==> config.mk <==
export PLATFORM = ihp-sg13g2
export DESIGN_NAME = traffic_controller
export DESIGN_NICKNAME = d
export VERILOG_FILES = /design/src/rtl/traffic_controller.sv
export SDC_FILE = /design/constraint.sdc
export NUM_CORES = 1
export LEC_CHECK = 0
export ABC_AREA = 0
export BUFFER_PORTS_ARGS = -buffer_cell sg13g2_buf_2
export CAP_MARGIN = 20
export CORE_ASPECT_RATIO = 0.8
export CORE_MARGIN = 20
export CORE_UTILIZATION = 45
export CTS_BUF_LIST = sg13g2_buf_8
export CTS_CLUSTER_DIAMETER = 200
export DETAILED_ROUTE_END_ITERATION = 8
export GPL_ROUTABILITY_DRIVEN = 0
export HOLD_SLACK_MARGIN = 0.02
export PLACE_DENSITY = 0.79
export SETUP_SLACK_MARGIN = 0.02
export SLEW_MARGIN = 25
export SYNTH_ARGS = -nofsm -noshare
export SYNTH_HDL_FRONTEND = slang
export SYNTH_SLANG_ARGS = --single-unit
==> constraint.sdc <==
create_clock -name enemy_clk -period 1.9 [get_ports enemy_clk]
set_input_delay 0.38 -clock enemy_clk [delete_from_list [all_inputs] [get_ports enemy_clk]]
set_output_delay 0.38 -clock enemy_clk [all_outputs]
set_load 0.03 [all_outputs]
==> src/rtl/traffic_controller.sv <==
// traffic_controller: game-state FSM, enemy respawn scheduling and scoring.
// Optional feature macro: SCORE_SPEEDUP_EN (raises speed_level every 16 points).
module traffic_controller #(
  parameter int unsigned OFFSCREEN_Y = 600,
  parameter int unsigned MIN_GAP     = 130,
  parameter int unsigned CRASH_HOLD  = 200,
  parameter logic [7:0]  LFSR_SEED   = 8'hA5
) (
  input  logic       enemy_clk,
  input  logic       reset,
  input  logic       start,
  input  logic [9:0] enemy_y0,
  input  logic [9:0] enemy_y1,
  input  logic       collision0,
  input  logic       collision1,
  output logic       enable0,
  output logic       enable1,
  output logic [1:0] lane0,
  output logic [1:0] lane1,
  output logic [9:0] spawn_x0,
  output logic [9:0] spawn_x1,
  output logic       freeze,
  output logic       game_over,
  output logic [9:0] score,
  output logic [1:0] speed_level
);

  localparam int unsigned CW        = (CRASH_HOLD > 1) ? $clog2(CRASH_HOLD) : 1;
  localparam logic [CW-1:0] HOLD_LAST = CW'(CRASH_HOLD - 1);
  localparam logic [9:0] OFF_Y      = 10'(OFFSCREEN_Y);
  localparam logic [9:0] GAP_Y      = 10'(MIN_GAP);
  localparam logic [9:0] SCORE_MAX  = 10'd999;

  typedef enum logic [1:0] {
    S_IDLE  = 2'd0,
    S_RUN   = 2'd1,
    S_CRASH = 2'd2,
    S_OVER  = 2'd3
  } state_t;

  state_t        state_q, state_d;
  logic          en0_q, en0_d, en1_q, en1_d;
  logic [1:0]    lane0_q, lane0_d, lane1_q, lane1_d;
  logic          armed0_q, armed0_d, armed1_q, armed1_d;
  logic [9:0]    score_q, score_d;
  logic [7:0]    lfsr_q, lfsr_d;
  logic [CW-1:0] cnt_q, cnt_d;
  logic          qual0, qual1, bump;
  logic [1:0]    cand, pick0, pick1;
`ifdef SCORE_SPEEDUP_EN
  logic [1:0]    speed_q, speed_d;
`endif

  function automatic logic [1:0] lane_step(input logic [1:0] l);
    return (l == 2'd2) ? 2'd0 : l + 2'd1;
  endfunction

  function automatic logic [9:0] lane_x(input logic [1:0] l);
    case (l)
      2'd0:    return 10'd197;
      2'd2:    return 10'd361;
      default: return 10'd279;
    endcase
  endfunction

  // Next-state, respawn arbitration, lane choice and scoring
  always_comb begin
    state_d  = state_q;
    en0_d    = 1'b0;
    en1_d    = 1'b0;
    lane0_d  = lane0_q;
    lane1_d  = lane1_q;
    score_d  = score_q;
    cnt_d    = cnt_q;
    bump     = 1'b0;
    lfsr_d   = {lfsr_q[6:0], lfsr_q[7] ^ lfsr_q[5] ^ lfsr_q[4] ^ lfsr_q[3]};
    armed0_d = armed0_q | (enemy_y0 < OFF_Y);
    armed1_d = armed1_q | (enemy_y1 < OFF_Y);
    qual0    = armed0_q && (enemy_y0 >= OFF_Y);
    qual1    = armed1_q && (enemy_y1 >= OFF_Y);
    cand     = (lfsr_q[1:0] == 2'd3) ? 2'd1 : lfsr_q[1:0];
    pick0    = ((enemy_y1 < GAP_Y) && (cand == lane1_q)) ? lane_step(cand) : cand;
    pick1    = ((enemy_y0 < GAP_Y) && (cand == lane0_q)) ? lane_step(cand) : cand;
`ifdef SCORE_SPEEDUP_EN
    speed_d  = speed_q;
`endif

    case (state_q)
      S_IDLE, S_OVER: begin
        if (start) begin
          state_d = S_RUN;
          score_d = '0;
`ifdef SCORE_SPEEDUP_EN
          speed_d = '0;
`endif
        end
      end
      S_RUN: begin
        // A collision pre-empts any respawn decided in the same cycle
        if (collision0 || collision1) begin
          state_d = S_CRASH;
          cnt_d   = '0;
        end else if (qual0) begin
          en0_d    = 1'b1;
          armed0_d = 1'b0;
          lane0_d  = pick0;
          bump     = 1'b1;
        end else if (qual1) begin
          en1_d    = 1'b1;
          armed1_d = 1'b0;
          lane1_d  = pick1;
          bump     = 1'b1;
        end
      end
      S_CRASH: begin
        if (cnt_q == HOLD_LAST) begin
          state_d = S_OVER;
          cnt_d   = '0;
        end else begin
          cnt_d = cnt_q + 1'b1;
        end
      end
      default: state_d = S_IDLE;
    endcase

    if (bump && (score_q != SCORE_MAX)) begin
      score_d = score_q + 10'd1;
`ifdef SCORE_SPEEDUP_EN
      if ((score_d[3:0] == 4'd0) && (speed_q != 2'd3)) begin
        speed_d = speed_q + 2'd1;
      end
`endif
    end
  end

  // State and datapath registers with synchronous reset
  always_ff @(posedge enemy_clk) begin
    if (reset) begin
      state_q  <= S_IDLE;
      en0_q    <= 1'b0;
      en1_q    <= 1'b0;
      lane0_q  <= 2'd0;
      lane1_q  <= 2'd2;
      armed0_q <= 1'b1;
      armed1_q <= 1'b1;
      score_q  <= '0;
      lfsr_q   <= LFSR_SEED;
      cnt_q    <= '0;
`ifdef SCORE_SPEEDUP_EN
      speed_q  <= '0;
`endif
    end else begin
      state_q  <= state_d;
      en0_q    <= en0_d;
      en1_q    <= en1_d;
      lane0_q  <= lane0_d;
      lane1_q  <= lane1_d;
      armed0_q <= armed0_d;
      armed1_q <= armed1_d;
      score_q  <= score_d;
      lfsr_q   <= lfsr_d;
      cnt_q    <= cnt_d;
`ifdef SCORE_SPEEDUP_EN
      speed_q  <= speed_d;
`endif
    end
  end

  assign enable0   = en0_q;
  assign enable1   = en1_q;
  assign lane0     = lane0_q;
  assign lane1     = lane1_q;
  assign spawn_x0  = lane_x(lane0_q);
  assign spawn_x1  = lane_x(lane1_q);
  assign freeze    = (state_q != S_RUN);
  assign game_over = (state_q == S_CRASH) || (state_q == S_OVER);
  assign score     = score_q;
`ifdef SCORE_SPEEDUP_EN
  assign speed_level = speed_q;
`else
  assign speed_level = '0;
`endif

endmodule

-- After elaboration in Yosys (flattened, before gate mapping)
Cells that the tools add are included.
Widths: inputs -> output; s select.
- magnitude comparators: 6
- multiply operators: 0
- shift-type cells: 0
- reductions and logical operators: 21
- bitwise operators: 8
- divide/modulo/power cells: 0
- add/sub/neg operators: 3
- multiplexer cells: 28
- eq/ne operators: 15
- operators with widths (operator ; number):
    $pmux 9 s2 ; 2
    $mux 10 ; 3
    $ge 10x10->1 const B ; 2
    $lt 10x10->1 const B ; 2
    $lt 10x8->1 const B ; 2
    $mux 8 ; 2
    $pmux 8 s2 ; 1
    $mux 2 ; 7
    $eq 2x2->1 const B ; 6
    $mux 1 ; 12
    $add 10x1->10 const B ; 1
    $ne 10x10->1 const B ; 1
    $add 8x1->8 const B ; 1
    $eq 8x8->1 const B ; 1
    $logic_not 2->1 ; 3
    $ne 2x2->1 const B ; 3
    $pmux 2 s3 ; 1
    $reduce_and 3->1 ; 2
    $reduce_bool 2->1 ; 3
    $logic_and 1x1->1 ; 5
    $eq 2x2->1 ; 2
    $reduce_and 2->1 ; 2
    $reduce_and 4->1 ; 1
    $reduce_or 4->1 ; 1
    other kinds (9) ; 15
- register bits after elaboration: 36
- output and inout port bits: 40
- bits in writable memories: 0
- bits in latches: 0
- memory bits (read-only): 0
- memories kept: 0

-- Logic depth before layout (Yosys ltp)
Gate-level depths: netlist of the first run.
- depth in word-level cells: 9
- mapped depth: 7
- gate-level depth less buffers: 6

-- Worst setup path after synthesis of the first run
Ideal clock, no wire load.
- path type: input to register
- from: input enemy_y0[5]
- to: register lane1_q[1], in the netlist lane1[1]
- stages on the path: 6
- slack: 550 ps
- arrival: 1231 ps
- cell sequence: nor4_1 > a21oi_1 > nor4_1 > mux2_1 > mux2_1 > or2_1
- word-level cells in the longest chain between the ends: 4
- ends and longest elaborated chain (what ; line ; RTL):
    start, declared ; 12 ; input logic [9:0] enemy_y0,
    $ge 10x10->1 ; 79 ; qual0 = armed0_q && (enemy_y0 >= OFF_Y);
    $logic_and 1x1->1 ; 79 ;
    $not 1->1 (no source line) ; -- ;
    $reduce_and 4->1 (no source line) ; -- ;
    end signal, assigned ; 157 ; lane1_q <= lane1_d;
    end, declared ; 43 ; logic [1:0] lane0_q, lane0_d, lane1_q, lane1_d;
Parallel ways exist; a longest one is shown, timed or not.
A chain may end at the register's enable or synchronous reset.

-- Worst setup path after layout of the first run
- from: input enemy_y0[4]
- to: register score_q[4], in the netlist score[4]
- word-level cells in the longest chain between the ends: 8
- ends and longest elaborated chain (what ; line ; RTL):
    $ge 10x10->1 (*) ; 79 ;
    $logic_and 1x1->1 (*) ; 79 ;
    $mux 1 (*) ; 103 ; end else if (qual0) begin
    $mux 1 (*) ; 100 ; if (collision0 || collision1) begin
    $mux 1 (*) ; 88 ; case (state_q)
    $logic_and 1x1->1 (*) ; 126 ; if (bump && (score_q != SCORE_MAX)) begin
    $reduce_bool 2->1 (no source line) ; -- ;
    $reduce_and 2->1 (no source line) ; -- ;
    end signal, assigned ; 160 ; score_q <= score_d;
    end, declared ; 45 ; logic [9:0] score_q, score_d;
Mark *: on every way between the ends. The rest lies on a longest branch, timed or not.

==> results.rst, run 1 <==
.. list-table::
   :header-rows: 1

   * - Metric
     - Value
   * - Most common cell in the netlist
     - sg13g2_dfrbpq_1
   * - Number of warning messages in the yosys log
     - 1
   * - Portion of the post-synthesis area used by sequential elements
     - 48.7%
   * - Clock-pin slew reported for the worst setup and hold paths after clock tree synthesis
     - 0.03 ns
   * - Pin count of the biggest net entering global routing
     - 9
   * - Unique cell type count in the Yosys netlist
     - 32
   * - Die Area
     - 0.0169 sq mm
   * - Critical path start-end classification
     - primary input to register
   * - CP Data Arrival Time
     - 1.54 ns
   * - Endpoint of the lowest-slack register-to-register path
     - score[4]
   * - Share of final-layout standard cells stronger than drive strength 1
     - 22.3%
   * - Pins over their fanout limit
     - 0
   * - Slowest CP cell
     - sg13g2_or3_2
   * - P&R area growth vs syn
     - 26.1%
   * - First-pass DRT Iterations
     - 4
   * - Count of state elements after synthesis
     - 36
   * - Placeable core region
     - 0.00755 sq mm
   * - Seq. cell area
     - 0.00176 sq mm
   * - Worst path cell trace
     - buf_2 -> a21oi_2 -> o21ai_1 -> a22oi_1 -> or3_2 -> buf_1 -> o21ai_1 -> mux2_1
   * - Post-synth top area share
     - 48.7%
   * - F_max
     - 0.671 GHz
   * - CP peak stage delay
     - 0.24 ns
   * - Placed standard-cell area
     - 0.00433 sq mm
   * - Root Buffer Master
     - sg13g2_buf_8
   * - Antenna violations before repair
     - 0
   * - Termination of the worst setup path
     - score[4]
   * - Post-synthesis cell count
     - 229
   * - Routed wire length on Metal3
     - 2410 um
   * - Starting utilization of the core area
     - 48.0%
   * - Wire length of the first global-routing pass
     - 10600 um
   * - Most used DFF post-synth
     - sg13g2_dfrbpq_1
   * - Final setup TNS
     - 0 ns
   * - Mean instance size in the synthesized netlist
     - 15.8 sq um
   * - Metal2 layer wirelength in the final routing
     - 4170 um
   * - Via count of the first global-routing pass
     - 1681
   * - Final cycle utilization of the critical path
     - 78.5%
   * - Outcome
     - finished clean
   * - R2r setup slk
     - 0.49 ns
   * - Final Routed Wirelength
     - 6730 um
   * - Port-buffer cells
     - 56
   * - Area of the mapped netlist
     - 0.00362 sq mm
   * - Clock latency of the later-clocked register in the worst-skew pair
     - 0.17 ns
   * - Cell with the most instances on the worst path
     - sg13g2_o21ai_1
   * - Iter 0 DRT Violations
     - 65
   * - IR Drop Worst-Case VDD
     - 5140 uV
   * - Area occupied by multi-input gates
     - 0.00162 sq mm
   * - Number of max-cap violations
     - 0
   * - Final worst clock skew
     - 0.00259 ns
   * - Worst setup path startpoint
     - enemy_y0[4]
   * - Total Routing Usage GR
     - 5.73%
   * - Net count reported at finish
     - 351
   * - Number of well taps
     - 0
   * - Routed WL per cell
     - 20.5 um
   * - Die H
     - 120 um
   * - Final Hold Fails
     - 0
   * - Largest fanout on the critical path
     - 8
   * - Post-route ant nets
     - 0
   * - Detailed placer's ending HPWL
     - 5540 um
   * - R2R depth
     - 7
   * - Final Slew Violations
     - 0
   * - Number of cell rows
     - 20
   * - Type of destination of the critical path
     - register
   * - Ranking of synthesized cells by instance count
     - sg13g2_dfrbpq_1, sg13g2_nor2_1, sg13g2_buf_1, sg13g2_inv_1, sg13g2_nor2b_1
   * - Biggest area contributors in the synthesized netlist
     - sg13g2_dfrbpq_1, sg13g2_nor2_1, sg13g2_mux2_1
   * - CTS H-tree lvls
     - 3
   * - Clock Sinks
     - 36
   * - Count of pins on the block boundary
     - 65
   * - Routed vias
     - 1638
   * - Transition time at the pin with the least slew margin
     - 0.316 ns
   * - Setup repair after global routing missed its margin
     - false
   * - Clock Path Buffers
     - 2
   * - Post-CTS setup buffer count
     - 0
   * - Diodes inserted
     - 0
   * - Cells resized by post-CTS repair
     - 0
   * - Startpoint of the most critical register-to-register path
     - state_q[0]
   * - Crit path required time
     - 1.95 ns
   * - Die span in x
     - 140 um
   * - Power density of the placed cells
     - 405 mW/mm^2
   * - Critical path startpoint category
     - primary input
   * - DR DRC count
     - 0
   * - Number of fill cells in the layout
     - 437
   * - Global-route congestion overflow total
     - 0
   * - Static Leak
     - 204 nW
   * - Cell area after layout
     - 0.00456 sq mm
   * - Area leader, netlist
     - sg13g2_dfrbpq_1
   * - HP Class
     - register to register
   * - Slew HR
     - 87.4%
   * - Clock tree from TritonCTS
     - built
   * - Number of buffers added to fix hold violations after cts
     - 0
   * - Number of setup violations in the final report
     - 0
   * - Metal4 routed WL
     - 138 um
   * - Routed via count divided by cell count
     - 4.99
   * - Final critical delay including setup and external delays
     - 1.49 ns
   * - Inserted Clock Buffers
     - 9
==> cell families (layout without fill, tap and decap cells) <==
group,Yosys count,in the layout,share of synthesized area [%]
buffers and inverters,32,91,6.17
AO/OA/AOI/OAI,35,35,9.82
XOR/XNOR,14,14,5.61
multiplexers,8,8,4.01
flip-flops,36,36,48.7
AND/OR/NAND/NOR,102,102,25.3
other,2,42,0.401
==> worst min path at each step <==
stage                         start        end  slack, ns  cells past startpoint
after floorplan           lfsr_q[2]  lfsr_q[3]       0.25                      1
after global placement    lfsr_q[2]  lfsr_q[3]       0.25                      1
after global routing      lfsr_q[2]  lfsr_q[3]       0.28                      1
after detailed placement  lfsr_q[2]  lfsr_q[3]       0.25                      1
final                     lfsr_q[2]  lfsr_q[3]       0.26                      1
after CTS                 lfsr_q[2]  lfsr_q[3]       0.26                      1
==> through the flow <==
stage | setup slack, ns | cells | hold slack [ns] | total power, mW | utilization (%)
global placement | 0.304 | 315 | 0.251 | 1.30 | 57.4
floorplan | 0.550 | 269 | 0.246 | 1.24 | -
finish | 0.409 | 328 | 0.263 | 1.85 | 60.5
CTS | 0.427 | 328 | 0.264 | 1.86 | 60.5
detailed placement | 0.252 | 315 | 0.254 | 1.30 | 57.4
global route | 0.339 | 328 | 0.277 | 1.91 | 60.5
==> power breakdown <==
part	internal, mW	total [mW]	switching [mW]
registers	1.06	1.08	0.0221
clock network	0.353	0.550	0.197
logic	0.0877	0.217	0.129
==> flip-flops by register name (all words and copies together) (netlist names) <==
| register | cells |
|---|---|
| armed0_q | 1 |
| state_q | 2 |
| lfsr_q | 8 |
| lane1 | 2 |
| enable1 | 1 |
| lane0 | 2 |
| armed1_q | 1 |
| cnt_q | 8 |
| score | 10 |
| enable0 | 1 |
==> metal layers <==
metal / GRT usage [%] / part of all wire, % / vias to the layer above
Metal3: 7.91 / 36 / 26
Metal5: 0 / 0.15 / -
Metal1: - / - / 934
Metal2: 16.2 / 62 / 676
Metal4: 0 / 2.1 / 2
==> worst max-delay path: cells and delay by family <==
family                 cells  cell delay (ns)
buffers and inverters      2             0.22
AO/OA/AOI/OAI              4             0.58
AND/OR/NAND/NOR            1             0.24
multiplexers               1             0.11
==> final cells by class <==
| class | instances | area share, % |
|---|---|---|
| Clock inverter | 4 | 0.477 |
| Timing Repair Buffer | 63 | 12.3 |
| Inverter | 15 | 1.79 |
| Tie cell | 42 | 6.68 |
| Clock buffer | 9 | 4.65 |
| Multi-Input combinational cell | 159 | 35.5 |
| Sequential cell | 36 | 38.6 |
==> cells in the final DEF (no fill, tap or decap), types with 3 or more instances in the layout <==
cell	netlist	layout
sg13g2_a21o_1	6	6
sg13g2_a21oi_1	11	11
sg13g2_a22oi_1	3	3
sg13g2_and2_1	9	9
sg13g2_buf_1	15	6
sg13g2_buf_2	1	57
sg13g2_buf_8	1	9
sg13g2_dfrbpq_1	36	36
sg13g2_inv_1	15	19
sg13g2_mux2_1	8	8
sg13g2_nand2_1	13	13
sg13g2_nand2b_1	7	7
sg13g2_nand3_1	5	5
sg13g2_nor2_1	24	24
sg13g2_nor2b_1	15	15
sg13g2_nor3_1	5	5
sg13g2_nor4_1	7	7
sg13g2_o21ai_1	13	13
sg13g2_or2_1	6	6
sg13g2_tiehi	1	38
sg13g2_tielo	1	4
sg13g2_xnor2_1	8	8
sg13g2_xor2_1	6	6
(Power assumes the default switching activity.)
==> run 2, diff against run 1 <==
--- a/config.mk
+++ b/config.mk
@@ -16,7 +16,7 @@
 export DETAILED_ROUTE_END_ITERATION = 8
 export GPL_ROUTABILITY_DRIVEN = 0
 export HOLD_SLACK_MARGIN = 0.02
-export PLACE_DENSITY = 0.79
+export PLACE_DENSITY = 0.82
 export SETUP_SLACK_MARGIN = 0.02
 export SLEW_MARGIN = 25
 export SYNTH_ARGS = -nofsm -noshare
==> constraint.sdc (replaced) <==
create_clock -name enemy_clk -period 1.33 [get_ports enemy_clk]
set_input_delay 0.266 -clock enemy_clk [delete_from_list [all_inputs] [get_ports enemy_clk]]
set_output_delay 0.266 -clock enemy_clk [all_outputs]
set_load 0.03 [all_outputs]
==> results.rst, run 2 (synthesized netlist as in run 1, its figures left out) <==
.. list-table::
   :header-rows: 1

   * - Metric
     - Value
   * - Outcome
     - finished clean
   * - Via count of the first global-routing pass
     - 1754 (+4.3%)
   * - Die span in x
     - 140 um (unchanged)
   * - Global-route congestion overflow total
     - 0 (unchanged)
   * - Metal4 routed WL
     - 141 um (+2.2%)
   * - Clock tree from TritonCTS
     - built
   * - Cells resized by post-CTS repair
     - 0 (unchanged)
   * - Port-buffer cells
     - 56 (unchanged)
   * - Total Routing Usage GR
     - 6.12% (+0.38 points)
   * - Diodes inserted
     - 0 (unchanged)
   * - Clock Path Buffers
     - 2 (unchanged)
   * - DR DRC count
     - 0 (unchanged)
   * - Critical path startpoint category
     - register
   * - Count of pins on the block boundary
     - 65 (unchanged)
   * - Transition time at the pin with the least slew margin
     - 0.258 ns (-0.0576 ns)
   * - Final Routed Wirelength
     - 7090 um (+5.3%)
   * - Final Hold Fails
     - 0 (unchanged)
   * - Number of setup violations in the final report
     - 0 (unchanged)
   * - Power density of the placed cells
     - 571 mW/mm^2 (+41%)
   * - Count of cells along the worst hold path
     - 2 (+1)
   * - Metal2 layer wirelength in the final routing
     - 4430 um (+6.1%)
   * - Wire length of the first global-routing pass
     - 11200 um (+5.3%)
   * - Routed WL per cell
     - 20.8 um (+1.6%)
   * - IR Drop Worst-Case VDD
     - 6260 uV (+22%)
   * - Largest fanout on the critical path
     - 5 (-3)
   * - Max reg flops
     - 10 (unchanged)
   * - Starting utilization of the core area
     - 48.0% (unchanged)
   * - Final setup TNS
     - 0 ns (unchanged)
   * - Die H
     - 120 um (unchanged)
   * - Number of buffers added to fix hold violations after cts
     - 0 (unchanged)
   * - Critical path start-end classification
     - register to register
   * - Post-route ant nets
     - 0 (unchanged)
   * - Clock Sinks
     - 36 (unchanged)
   * - Static Leak
     - 206 nW (+0.62%)
   * - Power, Total
     - 2.67 mW (+45%)
   * - P&R area growth vs syn
     - 29.3%
   * - Post-CTS setup buffer count
     - 0 (unchanged)
   * - Detailed placer's ending HPWL
     - 5730 um (+3.4%)
   * - CTS H-tree lvls
     - 3 (unchanged)
   * - Share of final-layout standard cells stronger than drive strength 1
     - 23.2% (+0.98 points)
   * - Setup repair after global routing missed its margin
     - false
   * - R2R depth
     - 6 (-1)
   * - Routed wire length on Metal3
     - 2460 um (+2.2%)
   * - Antenna violations before repair
     - 0 (unchanged)
   * - Number of max-cap violations
     - 0 (unchanged)
   * - Placeable core region
     - 0.00755 sq mm (unchanged)
   * - Clock latency of the later-clocked register in the worst-skew pair
     - 0.17 ns (about the same)
   * - Die Area
     - 0.0169 sq mm (unchanged)
   * - WHS
     - 0.259 ns (-0.00369 ns)
   * - Most common cell after layout, fill and taps aside
     - sg13g2_buf_2
   * - CP Data Arrival Time
     - 1.28 ns (-0.26 ns)
   * - Final worst clock skew
     - 0.00257 ns (-0.0000186 ns)
   * - Routed vias
     - 1669 (+1.9%)
   * - Most frequent cells in the layout
     - sg13g2_buf_2, sg13g2_tiehi, sg13g2_dfrbpq_1
   * - Slew HR
     - 89.7% (+2.3 points)
   * - HP Class
     - primary input to register
   * - F_max
     - 0.820 GHz
   * - Net count reported at finish
     - 363 (+3.4%)
   * - Final cycle utilization of the critical path
     - 91.7%
   * - Number of cell rows
     - 20 (unchanged)
   * - Type of destination of the critical path
     - register
   * - Final Slew Violations
     - 0 (unchanged)
   * - Clock-pin slew reported for the worst setup and hold paths after clock tree synthesis
     - 0.03 ns (about the same)
   * - Pin count of the biggest net entering global routing
     - 9 (unchanged)
   * - Final critical delay including setup and external delays
     - 1.22 ns
   * - Cell area after layout
     - 0.00468 sq mm (+2.6%)
   * - Placed standard-cell area
     - 0.00443 sq mm (+2.3%)
   * - Iter 0 DRT Violations
     - 102 (+57%)
   * - Share of the core filled with cells
     - 62.0% (+1.6 points)
   * - Number of well taps
     - 0 (unchanged)
   * - First-pass DRT Iterations
     - 4 (unchanged)
   * - Inserted Clock Buffers
     - 9 (unchanged)
   * - Number of fill cells in the layout
     - 392 (-10%)
   * - Pins over their fanout limit
     - 0 (unchanged)
   * - Crit path required time
     - 1.39 ns (-0.56 ns)
   * - Root Buffer Master
     - sg13g2_buf_8
   * - Routed via count divided by cell count
     - 4.91 (-1.7%)
[run 2: cell types whose count changed in the layout (fill, tap and decap cells not counted), sizes merged]
| cell | previous run | this run |
|---|---|---|
| buf | 72 | 84 |
[run 2: path summary, 6_finish.rpt]
check              start   endpoint  slack (ns)
max             score[1]   score[9]        0.11
min          enemy_y0[9]   armed0_q        0.26
max reg2reg     score[1]   score[9]        0.11
min reg2reg    lfsr_q[2]  lfsr_q[3]        0.27
[run 2: cell type report]
cell class	instances	area, sq um	share of cell area, %
clock buffer	9	212	4.53
timing repair buffer	75	668	14.3
sequential	36	1760	37.7
inverter	15	81.6	1.74
tie	42	305	6.51
multi-input combinational	159	1630	34.8
clock inverter	4	21.8	0.465
[run 2: routing by layer]
metal	up-vias	GRT usage (%)	part of all wire, %
Metal1	955	-	-
Metal2	681	17.3	62
Metal3	29	8.39	35
Metal4	4	0	2.0
Metal5	-	0	0.82
[run 2: per-stage QoR]
stage / worst slack [ns] / instances
2_1_floorplan: 0.0436 / 269
3_3_place_gp: -0.00530 / 327
3_5_place_dp: -0.00137 / 327
4_1_cts: 0.0865 / 340
5_1_grt: 0.0228 / 340
6_report: 0.110 / 340
[run 2: critical path, stage by stage, from the launching register on]
cell,delay [ns]
sg13g2_dfrbpq_1,0.22
sg13g2_and3_1,0.15
sg13g2_and4_2,0.22
sg13g2_nand3_1,0.13
sg13g2_nor4_1,0.17
sg13g2_xor2_1,0.14
sg13g2_and2_1,0.09
[run 2: report_power, final]
part / switching, mW / internal [mW] / total (mW)
Combinational: 0.194 / 0.137 / 0.331
Clock: 0.294 / 0.505 / 0.799
Sequential: 0.0304 / 1.51 / 1.54
Total: 0.518 / 2.15 / 2.67
==> run 3, diff against run 2 <==
--- a/config.mk
+++ b/config.mk
@@ -17,6 +17,7 @@
 export GPL_ROUTABILITY_DRIVEN = 0
 export HOLD_SLACK_MARGIN = 0.02
 export PLACE_DENSITY = 0.82
+export REMOVE_ABC_BUFFERS = 1
 export SETUP_SLACK_MARGIN = 0.02
 export SLEW_MARGIN = 25
 export SYNTH_ARGS = -nofsm -noshare
==> results.rst, run 3 (synthesized netlist as in run 1, its figures left out) <==
.. list-table::
   :header-rows: 1

   * - Metric
     - Value
   * - Outcome
     - finished clean
   * - Clock-pin slew reported for the worst setup and hold paths after clock tree synthesis
     - 0.03 ns (about the same)
   * - Wire length of the first global-routing pass
     - 11100 um (-1.2%)
   * - Number of cell rows
     - 20 (unchanged)
   * - Post-route ant nets
     - 0 (unchanged)
   * - Metal2 layer wirelength in the final routing
     - 4320 um (-2.3%)
   * - Number of buffers added to fix hold violations after cts
     - 0 (unchanged)
   * - Antenna violations before repair
     - 0 (unchanged)
   * - Final Routed Wirelength
     - 7210 um (+1.8%)
   * - Starting utilization of the core area
     - 48.0% (unchanged)
   * - Type of destination of the critical path
     - register
   * - CP Data Arrival Time
     - 1.28 ns (about the same)
   * - Placeable core region
     - 0.00755 sq mm (unchanged)
   * - Transition time at the pin with the least slew margin
     - 0.216 ns (-0.0421 ns)
   * - Pins over their fanout limit
     - 0 (unchanged)
   * - Number of max-cap violations
     - 0 (unchanged)
   * - Clock Sinks
     - 36 (unchanged)
   * - Detailed placer's ending HPWL
     - 5810 um (+1.5%)
   * - Worst setup timing slack at the placement stage
     - -0.0424 ns (-0.0411 ns)
   * - IR Drop Worst-Case VDD
     - 3660 uV (-41%)
   * - Net count reported at finish
     - 368 (+1.4%)
   * - Number of fill cells in the layout
     - 408 (+4.1%)
   * - Routed wire length on Metal3
     - 2810 um (+14%)
   * - First-pass DRT Iterations
     - 4 (unchanged)
   * - Pin count of the biggest net entering global routing
     - 9 (unchanged)
   * - Most common cell after layout, fill and taps aside
     - sg13g2_buf_2
   * - Critical path startpoint category
     - register
   * - Number of well taps
     - 0 (unchanged)
   * - Final Hold Fails
     - 0 (unchanged)
   * - F_max
     - 0.811 GHz (-0.99%)
   * - Inserted Clock Buffers
     - 9 (unchanged)
   * - DR DRC count
     - 0 (unchanged)
   * - Final Slew Violations
     - 0 (unchanged)
   * - Routed WL per cell
     - 20.9 um (+0.29%)
   * - Power density of the placed cells
     - 567 mW/mm^2 (-0.60%)
   * - HP Class
     - primary input to register
   * - Max reg flops
     - 10 (unchanged)
   * - Total Routing Usage GR
     - 6.07% (-0.048 points)
   * - Routed vias
     - 1721 (+3.1%)
   * - Number of setup violations in the final report
     - 0 (unchanged)
   * - Routed via count divided by cell count
     - 4.99 (+1.6%)
   * - Static Leak
     - 200 nW (-3.0%)
   * - Diodes inserted
     - 0 (unchanged)
   * - Share of final-layout standard cells stronger than drive strength 1
     - 22.0% (-1.2 points)
   * - Critical path start-end classification
     - register to register
   * - Slew HR
     - 91.4% (+1.7 points)
   * - Final critical delay including setup and external delays
     - 1.23 ns (+0.0122 ns)
   * - Setup repair after global routing missed its margin
     - false
   * - Largest fanout on the critical path
     - 6 (+1)
   * - Clock tree from TritonCTS
     - built
   * - Die span in x
     - 140 um (unchanged)
   * - Final cycle utilization of the critical path
     - 92.7% (+0.92 points)
   * - Crit path required time
     - 1.38 ns (about the same)
   * - Global-route congestion overflow total
     - 0 (unchanged)
   * - Share of the core filled with cells
     - 62.6% (+0.58 points)
   * - Most frequent cells in the layout
     - sg13g2_buf_2, sg13g2_tiehi, sg13g2_dfrbpq_1
   * - Final worst clock skew
     - 0.00206 ns (-0.000512 ns)
   * - Port-buffer cells
     - 56 (unchanged)
   * - Via count of the first global-routing pass
     - 1758 (+0.23%)
   * - CTS H-tree lvls
     - 3 (unchanged)
   * - Clock Path Buffers
     - 2 (unchanged)
   * - Die H
     - 120 um (unchanged)
   * - Count of pins on the block boundary
     - 65 (unchanged)
   * - Iter 0 DRT Violations
     - 54 (-47%)
   * - P&R area growth vs syn
     - 30.5%
   * - Root Buffer Master
     - sg13g2_buf_8
   * - Clock latency of the later-clocked register in the worst-skew pair
     - 0.17 ns (about the same)
   * - Crit path setup slack, layout
     - 0.0977 ns (-0.0122 ns)
   * - Metal4 routed WL
     - 76 um (-46%)
   * - Die Area
     - 0.0169 sq mm (unchanged)
[run 3: changes by cell type in the layout (fill, tap and decap cells not counted), sizes merged]
cell	before	now
buf	84	89
[run 3: where the power goes]
group	internal, mW	switching, mW	total, mW
combinational	0.141	0.200	0.342
clock	0.505	0.291	0.796
sequential	1.51	0.0315	1.54
[run 3: path summary, 6_finish.rpt]
| check | endpoint | cells past startpoint | start | slack, ns |
|---|---|---|---|---|
| setup / recovery | score[9] | 6 | score[0] | 0.1 |
| hold / removal | armed0_q | 2 | enemy_y0[9] | 0.26 |
| setup reg to reg | score[9] | 6 | score[0] | 0.1 |
| hold reg to reg | lfsr_q[3] | 1 | lfsr_q[2] | 0.27 |
[run 3: through the flow]
stage,setup TNS (ns),area [sq um],power [mW],std cells,hold WS (ns)
after floorplan,-0.286,3770,1.76,252,0.243
after global placement,0,4440,1.87,329,0.249
after detailed placement,-0.0811,4440,1.88,329,0.263
after CTS,0,4670,2.69,342,0.255
after global routing,0,4720,2.78,345,0.254
final,0,4720,2.68,345,0.264
[run 3: metal layers]
layer | global-route usage [%] | part of all wire (%) | up-vias
Metal1 | - | - | 968
Metal3 | 8.48 | 39 | 15
Metal5 | 0 | 0 | -
Metal2 | 17.0 | 60 | 738
Metal4 | 0 | 1.1 | 0
[run 3: critical path: stages, from the launching register on]
cell	delay (ns)
sg13g2_dfrbpq_1	0.22
sg13g2_and3_1	0.14
sg13g2_and4_2	0.22
sg13g2_nand3_1	0.15
sg13g2_nor4_2	0.14
sg13g2_xor2_1	0.14
sg13g2_and2_1	0.10
[run 3: final cells by class]
type                       count  area, sq um  area share (%)
clock buffer                   9          212            4.49
clock inverter                 4         21.8           0.461
inverter                      15         81.6            1.73
multi-input combinational    159         1650            34.9
sequential                    36         1760            37.3
tie                           42          305            6.45
timing repair buffer          80          689            14.6
[run 3: repair_timing]
action	CTS	global route
resized for setup	0	3
endpoints found under the setup margin	0	9
setup buffers	0	3
